$ cat src/rtl/agc_timepulse_gen.sv
// rtl/agc_timepulse_gen.sv - AGC master timepulse generator (T01..T12 memory-cycle sequencer)
//
// Divides clk into memory cycles (MCTs) of NT one-hot timepulses, each PHASES
// clocks long. A monitor stop halts the generator at the end of an MCT; with
// TP_STEP_EN defined a rising edge on step runs exactly one more MCT.
//
// Optional feature macro: TP_STEP_EN (single-step logic; undefined = HALT exits
// only when stop drops, step port ignored).
//
// Ports:
//   clk        in   simulation clock, rising edge
//   rst        in   synchronous active-high reset
//   stop       in   monitor stop request (level)
//   step       in   single-step request (rising edge)
//   t          out  [NT-1:0] one-hot timepulse, bit 0 = T01
//   phase      out  [3:0] clock index within the timepulse
//   tp_edge    out  first clock of each timepulse while running
//   mct_end    out  last clock of the last timepulse while running
//   mct_count  out  [CNT_W-1:0] completed memory cycles, wrapping
//   halted     out  generator frozen at end of MCT

module agc_timepulse_gen #(
    parameter int PHASES = 4,
    parameter int NT     = 12,
    parameter int CNT_W  = 16
) (
    input  logic             clk,
    input  logic             rst,
    input  logic             stop,
    input  logic             step,
    output logic [NT-1:0]    t,
    output logic [3:0]       phase,
    output logic             tp_edge,
    output logic             mct_end,
    output logic [CNT_W-1:0] mct_count,
    output logic             halted
);

`ifdef TP_STEP_EN
    typedef enum logic [1:0] {S_RUN = 2'd0, S_HALT = 2'd1, S_STEP = 2'd2} state_t;
`else
    typedef enum logic [0:0] {S_RUN = 1'b0, S_HALT = 1'b1} state_t;
`endif

    localparam logic [3:0] PH_LAST = 4'(PHASES - 1);

    state_t state;
    state_t state_nxt;
    logic   last_phase;
    logic   boundary;

    assign last_phase = (phase == PH_LAST);
    // The MCT boundary only exists while the generator is actually running.
    assign boundary   = (state != S_HALT) && t[NT-1] && last_phase;

`ifdef TP_STEP_EN
    logic step_q;
    logic step_rise;

    always_ff @(posedge clk) begin
        if (rst) begin
            step_q <= 1'b0;
        end else begin
            step_q <= step;
        end
    end

    assign step_rise = step && !step_q;
`else
    logic unused_step;
    assign unused_step = step;
`endif

    // State register
    always_ff @(posedge clk) begin
        if (rst) begin
            state <= S_RUN;
        end else begin
            state <= state_nxt;
        end
    end

    // Next-state logic; stop is only looked at on a boundary or while halted,
    // so a mid-MCT stop always lets the cycle finish.
    always_comb begin
        state_nxt = state;
        case (state)
            S_RUN: begin
                if (boundary && stop) state_nxt = S_HALT;
            end
`ifdef TP_STEP_EN
            S_STEP: begin
                if (boundary) state_nxt = stop ? S_HALT : S_RUN;
            end
`endif
            S_HALT: begin
                if (!stop) state_nxt = S_RUN;
`ifdef TP_STEP_EN
                else if (step_rise) state_nxt = S_STEP;
`endif
            end
            default: state_nxt = S_RUN;
        endcase
    end

    // Timepulse / phase / cycle counter datapath
    always_ff @(posedge clk) begin
        if (rst) begin
            t         <= NT'(1);
            phase     <= 4'd0;
            mct_count <= '0;
        end else if (state == S_HALT) begin
            // Leaving HALT restarts cleanly at T01 phase 0.
            if (state_nxt != S_HALT) begin
                t     <= NT'(1);
                phase <= 4'd0;
            end
        end else begin
            if (boundary) mct_count <= mct_count + CNT_W'(1);
            if (last_phase) begin
                // Entering HALT freezes T12 at its last phase.
                if (state_nxt != S_HALT) begin
                    phase <= 4'd0;
                    t     <= {t[NT-2:0], t[NT-1]};
                end
            end else begin
                phase <= phase + 4'd1;
            end
        end
    end

    // Outputs decoded from registered state only
    always_comb begin
        halted  = (state == S_HALT);
        tp_edge = (state != S_HALT) && (phase == 4'd0);
        mct_end = boundary;
    end

endmodule
$ cat config.mk
export PLATFORM = asap7
export DESIGN_NAME = agc_timepulse_gen
export DESIGN_NICKNAME = d
export VERILOG_FILES = /design/src/rtl/agc_timepulse_gen.sv
export SDC_FILE = /design/constraint.sdc
export NUM_CORES = 1
export LEC_CHECK = 0
export ABC_CLOCK_PERIOD_IN_PS = 340
export BUFFER_PORTS_ARGS = -buffer_cell BUFx2_ASAP7_75t_R
export CELL_PAD_IN_SITES_DETAIL_PLACEMENT = 1
export CELL_PAD_IN_SITES_GLOBAL_PLACEMENT = 1
export CORE_ASPECT_RATIO = 1.25
export CORE_UTILIZATION = 42
export CORNER = TC
export CTS_CLUSTER_DIAMETER = 10
export CTS_CLUSTER_SIZE = 25
export DETAILED_ROUTE_END_ITERATION = 8
export PLACE_DENSITY = 0.89
export SLEW_MARGIN = 15
export SYNTH_ARGS = -nofsm -noshare
export SYNTH_HDL_FRONTEND = slang
export SYNTH_SLANG_ARGS = --single-unit
export TNS_END_PERCENT = 10
$ cat constraint.sdc
# times in ps, capacitances in fF
create_clock -name clk -period 340 [get_ports clk]
set_input_delay 68 -clock clk [delete_from_list [all_inputs] [get_ports clk]]
set_output_delay 68 -clock clk [all_outputs]
set_load 0.5 [all_outputs]
==> flow_metrics.env, run 1 <==
export IMPL_ir_drop_uv=1708
export IMPL_final_common_cell="BUFx2"
export IMPL_p_int_uw=144.1
export IMPL_ys_ff_latch=33
export IMPL_clk_latency_ps=51
export IMPL_post_route_util=0.5194
export IMPL_grt_max_degree=19
export IMPL_die_x_um=8.738
export IMPL_worstSetupPathType="reg2out"
export IMPL_leakagePower_uw=0.02697
export IMPL_worst_ep_arrival_time_ps=253
export IMPL_cp_max_fo=10
export IMPL_finalCritPeriodShare=0.9436
export IMPL_die_y_um=10.42
export IMPL_routedWlPerCell_um=1.588
export IMPL_htree_levels=2
export IMPL_grt_setup_unrepaired="false"
export IMPL_clkPwrFrac=0.319
export IMPL_netlist_area_sq_um=23.84
export IMPL_drc=0
export IMPL_dr_pass1_iters=2
export IMPL_ctsLongestPathBuffers=2
export IMPL_maxSlewHeadroom=0.6310
export IMPL_wl_um=459
export IMPL_place_ws_ps=74.44
export IMPL_status="complete, no violations"
export IMPL_syn_to_final_growth_pct=18.17
export IMPL_ys_warnings_count=1
export IMPL_p_per_area_nw_per_um2=6702
export IMPL_pin_count=39
export IMPL_grt_pass1_vias=1816
export IMPL_cts_buffers=5
export IMPL_switchingPower_uw=44.67
export IMPL_cts_root_buf="BUFx2"
export IMPL_cp_data_required_time_ps=272
export IMPL_clk_pin_slew_ps=30
export IMPL_tightest_slew_ps=118.1
export IMPL_synth_distinct_cells=28
export IMPL_clkSinkCount=33
export IMPL_final_nets=233
export IMPL_final_setup_tns_ps=0
export IMPL_synthFlopType="DFFHQNx1"
export IMPL_avgSynthCellArea_sq_um=0.1229
export IMPL_cts_tree="built"
export IMPL_yosysTopAreaCell="DFFHQNx1"
export IMPL_grt_overflow_total=0
export IMPL_start_util=0.4395
export IMPL_grt_usage=0.06541
export IMPL_critPathLaunchType="flop"
export IMPL_finClkSkew_ps=4.320
export IMPL_crit_path_end_kind="output pin"
export IMPL_final_cell_mix="43 x BUFx2, 36 x INVx1, 33 x DFFHQNx1"
export IMPL_port_buffers=37
export IMPL_setup_violations=0
export IMPL_die_area_sq_um=91.08
export IMPL_min_path_type="in2reg"
export IMPL_fp_coreArea_sq_um=54.24
export IMPL_fmax_ghz=3.117
export IMPL_layout_drive_gt1_share=0.3231
export IMPL_worst_slack_ps=19.19
export IMPL_grt_pass1_wl_um=782
export IMPL_num_vias=1784
export IMPL_maxCapViolCount=0
export IMPL_synthCells=194
export IMPL_report_final_slew_viol_count=0
export IMPL_fin_crit_ps=320.8
export IMPL_hpwl_um=343.7
export IMPL_comb_power_share=0.062
export IMPL_drt_initial_drc_count=28
export IMPL_swShare=0.2366
export IMPL_cts_setup_buffers=0
export IMPL_finalHoldViolCount=0
export IMPL_mappedNetlistNets=198
export IMPL_routed_via_density=6.173
export IMPL_synth_top_area_share=0.4037
export IMPL_seqPwrFrac=0.618
export IMPL_cts_resized=0
export IMPL_num_rows=30
export IMPL_async_flop_share=0
export IMPL_synth_seq_area_share=0.4037
export IMPL_gp_congestion=0.5178
export IMPL_ctsHoldBuffers=0
export IMPL_netlist_top_cells_area="DFFHQNx1 40%, OR4x1 6.9%, INVx1 6.6%"
export IMPL_diodes=0
export IMPL_ant_nets=0
## flip-flops by register name, indices dropped and copies added, names as in the netlist
name / cells
t: 12
phase: 4
halted: 1
mct_count: 16
## logic make-up after synthesis
group / Yosys count / synth area share
AND/OR/NAND/NOR: 64 / 0.2587
buffers and inverters: 47 / 0.1015
AO/OA/AOI/OAI: 44 / 0.1945
flip-flops: 33 / 0.4037
XOR/XNOR: 6 / 0.04159
## synthesized netlist by cell type (all sizes together) (4+ instances only)
cell type,count
AND2,8
AND3,9
AO21,14
AOI21,13
BUF,11
DFFHQN,33
INV,36
NAND2,5
OA21,6
OAI21,7
OR3,13
OR4,17
OR5,4
XNOR2,5
## metal layers
layer / GRT usage / vias up / wire (um)
M2: 0.1247 / 948 / 166
M1: - / 723 / -
M3: 0.1450 / 89 / 244
M5: 0.01944 / 0 / 12
M4: 0.02703 / 24 / 36
M7: 0 / - / 0
M6: 0 / 0 / 0
## power by group through the flow
| stage | Combinational [uW] | Clock [uW] | Sequential (uW) |
|---|---|---|---|
| 4_1_cts | 12.0 | 61.1 | 117 |
| 6_report | 11.8 | 60.3 | 117 |
| 2_1_floorplan | 9.25 | 0 | 122 |
| 5_1_grt | 12.5 | 64.1 | 117 |
| 3_3_place_gp | 11.8 | 0 | 122 |
| 3_5_place_dp | 12.0 | 0 | 122 |
## critical path, cell delays in order, from the launching register on
cell	delay, ps
DFFHQNx1	86
NAND3x1	61
NOR2x1	29
BUFx2	25
## metrics by stage
step | power, uW | area [sq um] | std cells | hold WS (ps)
global route | 193.4 | 28.17 | 289 | 55.78
CTS | 189.9 | 28.17 | 289 | 55.94
floorplan | 130.8 | 23.84 | 194 | 64.46
global placement | 133.6 | 27.61 | 282 | 65.77
detailed placement | 133.8 | 27.61 | 282 | 66.68
finish | 188.8 | 28.17 | 289 | 57.41
## layout make-up
| cell class | count | area, sq um |
|---|---|---|
| fill | 423 | 26.07 |
| multi-input combinational | 114 | 11.80 |
| clock buffer | 7 | 0.5540 |
| sequential | 33 | 9.623 |
| timing repair buffer | 39 | 2.872 |
| tap | 60 | 1.750 |
| inverter | 36 | 1.575 |
## worst paths after layout
check | slack [ps] | cells past startpoint | startpoint | to
setup reg to reg | 71 | 4 | phase[0] | mct_count[15]
setup / recovery | 19 | 3 | halted | mct_end
hold reg to reg | 67 | 2 | t[0] | t[1]
hold / removal | 57 | 3 | stop | phase[2]
Power figures use the tool's default switching activity.
==> run 2: changes to the inputs <==
ABC_CLOCK_PERIOD_IN_PS = 270   (was 340)
CORE_UTILIZATION = 38   (was 42)
PLACE_DENSITY = 0.86   (was 0.89)
clock period = 270 ps   (was 340 ps; I/O delays follow)
==> run 2 against run 1 <==
First-iteration DRC count increased by 14%. Clock power up 71%. Routed wire length increased by 3.1%. Setup slack worse by 12 ps. Combinational power increased by 46%. Highest routed layer unchanged. Sequential share of layout area fell by 1.9 points. Final cell count increased by 5.9%. Largest cell class unchanged. Critical path depth unchanged.
==> flow_metrics.env, run 2 (synthesis results as in run 1) <==
export IMPL_status="complete, no violations"
export IMPL_maxCapViolCount=0
export IMPL_report_final_slew_viol_count=0
export IMPL_worst_slack_ps=7.217
export IMPL_min_from="stop"
export IMPL_ctsHoldBuffers=0
export IMPL_min_path_type="in2reg"
export IMPL_crit_path_end_kind="output pin"
export IMPL_finClkSkew_ps=5.194
export IMPL_num_rows=32
export IMPL_clk_latency_ps=52
export IMPL_fmax_ghz=3.805
export IMPL_syn_to_final_growth_pct=25.14
export IMPL_final_common_cell="BUFx2"
export IMPL_nFillCells=428
export IMPL_clkSinkCount=33
export IMPL_holdWs_ps=42.44
export IMPL_regMostFlops="mct_count"
export IMPL_leakagePower_uw=0.03014
export IMPL_final_cell_mix="43 x BUFx2, 35 x INVx1, 32 x DFFHQNx1"
export IMPL_fin_crit_ps=262.8
export IMPL_port_buffers=37
export IMPL_path_cells="NAND3x2 > NOR2x1 > BUFx2"
export IMPL_finalHoldViolCount=0
export IMPL_crit_buf_inv=1
export IMPL_placedCellCount=297
export IMPL_post_route_util=0.4918
export IMPL_reg2reg_from="mct_count[6]"
export IMPL_cts_tree="built"
export IMPL_grt_max_degree=19
export IMPL_grt_pass1_wl_um=802
export IMPL_grt_usage=0.06265
export IMPL_worst_ep_arrival_time_ps=209
export IMPL_crit_family="flip-flops"
export IMPL_cpPeakStageDelay_ps=79
export IMPL_worstSetupPathType="reg2out"
export IMPL_gp_congestion=0.5322
export IMPL_die_y_um=10.86
export IMPL_num_vias=1788
export IMPL_cp_depth=3
export IMPL_place_ws_ps=22.77
export IMPL_ant_nets=0
export IMPL_fp_coreArea_sq_um=60.65
export IMPL_rr_worst_depth=4
export IMPL_htree_levels=2
export IMPL_wl_um=473
export IMPL_die_x_um=9.084
export IMPL_drc=0
export IMPL_critPathLaunchType="flop"
export IMPL_clk_pin_slew_ps=33
export IMPL_grt_pass1_vias=1910
export IMPL_die_area_sq_um=98.61
export IMPL_grt_overflow_total=0
export IMPL_wl_m2_um=170
export IMPL_min_path_cells=4
export IMPL_ir_drop_uv=1973
export IMPL_start_util=0.3930
export IMPL_largest_reg_flops=16
export IMPL_finalCritPeriodShare=0.9733
export IMPL_drt_initial_drc_count=32
export IMPL_dr_pass1_iters=2
export IMPL_grt_setup_unrepaired="true"
export IMPL_diodes=0
export IMPL_critical_path_startpoint="phase[3]"
export IMPL_wl_m3_um=250
export IMPL_layout_drive_gt1_share=0.3760
export IMPL_pin_count=39
export IMPL_hpwl_um=360.4
export IMPL_routed_top_layer="M5"
export IMPL_cp_slowest_cell="DFFHQNx2"
export IMPL_routed_via_density=5.843
export IMPL_setup_violations=0
export IMPL_ctsLongestPathBuffers=2
export IMPL_final_nets=245
export IMPL_cts_buffers=5
export IMPL_wl_m4_um=36
export IMPL_p_per_area_nw_per_um2=8920
export IMPL_reg_top3="mct_count: 16 flops, t: 12 flops, phase: 4 flops"
export IMPL_tightest_slew_ps=113.4
export IMPL_fin_cells=306
export IMPL_cp_max_fo=10
export IMPL_cts_root_buf="BUFx2"
export IMPL_cp_data_required_time_ps=216
export IMPL_maxSlewHeadroom=0.6457
export IMPL_routedWlPerCell_um=1.546
## run 2: worst register-to-register path, delay by kind of cell, from the launching register on
family | cells | stage delay, ps
flops | 1 | 69
compound gates | 1 | 13
simple gates | 3 | 152
## run 2: metrics by stage
stage | total power (uW) | setup TNS, ps | instance area [sq um]
2_1_floorplan | 164.7 | 0 | 23.84
3_3_place_gp | 169.8 | 0 | 28.69
3_5_place_dp | 170.1 | 0 | 28.69
4_1_cts | 267.0 | -9.268 | 29.58
5_1_grt | 272.1 | -2.353 | 29.83
6_report | 266.1 | 0 | 29.83
## run 2: per-layer routing
layer  vias to the layer above  GRT usage
M7                           -          0
M6                           0          0
M5                           0    0.02189
M4                          23    0.02765
M3                          72     0.1356
M2                         945     0.1180
M1                         748          -
## run 2: path summary, 6_finish.rpt
check	end	slack, ps
worst min register to register	t[5]	67
worst min-delay path	t[11]	42
worst max-delay path	mct_end	7
worst max register to register	mct_count[15]	21
## run 2: area by class of cell
cell class	instances	area, sq um	area share
clock buffers	8	0.8456	0.02835
multi-input cells	114	11.94	0.4003
flip-flops and latches	33	9.637	0.3231
inverters	36	1.589	0.05327
repair buffers	51	3.951	0.1325
well taps	64	1.866	0.06256
## run 2: power by group
group / leakage [uW] / total, uW / internal (uW) / switching, uW
clock network: 0.00102 / 103 / 53.3 / 49.5
logic: 0.0218 / 17.2 / 8.11 / 9.07
registers: 0.00728 / 146 / 145 / 0.841
## run 2: repair_timing
item | in CTS | in global routing
pin swaps | 0 | 0
endpoints found under the setup margin | 2 | 2
setup buffers | 0 | 1
gates resized for setup | 2 | 3
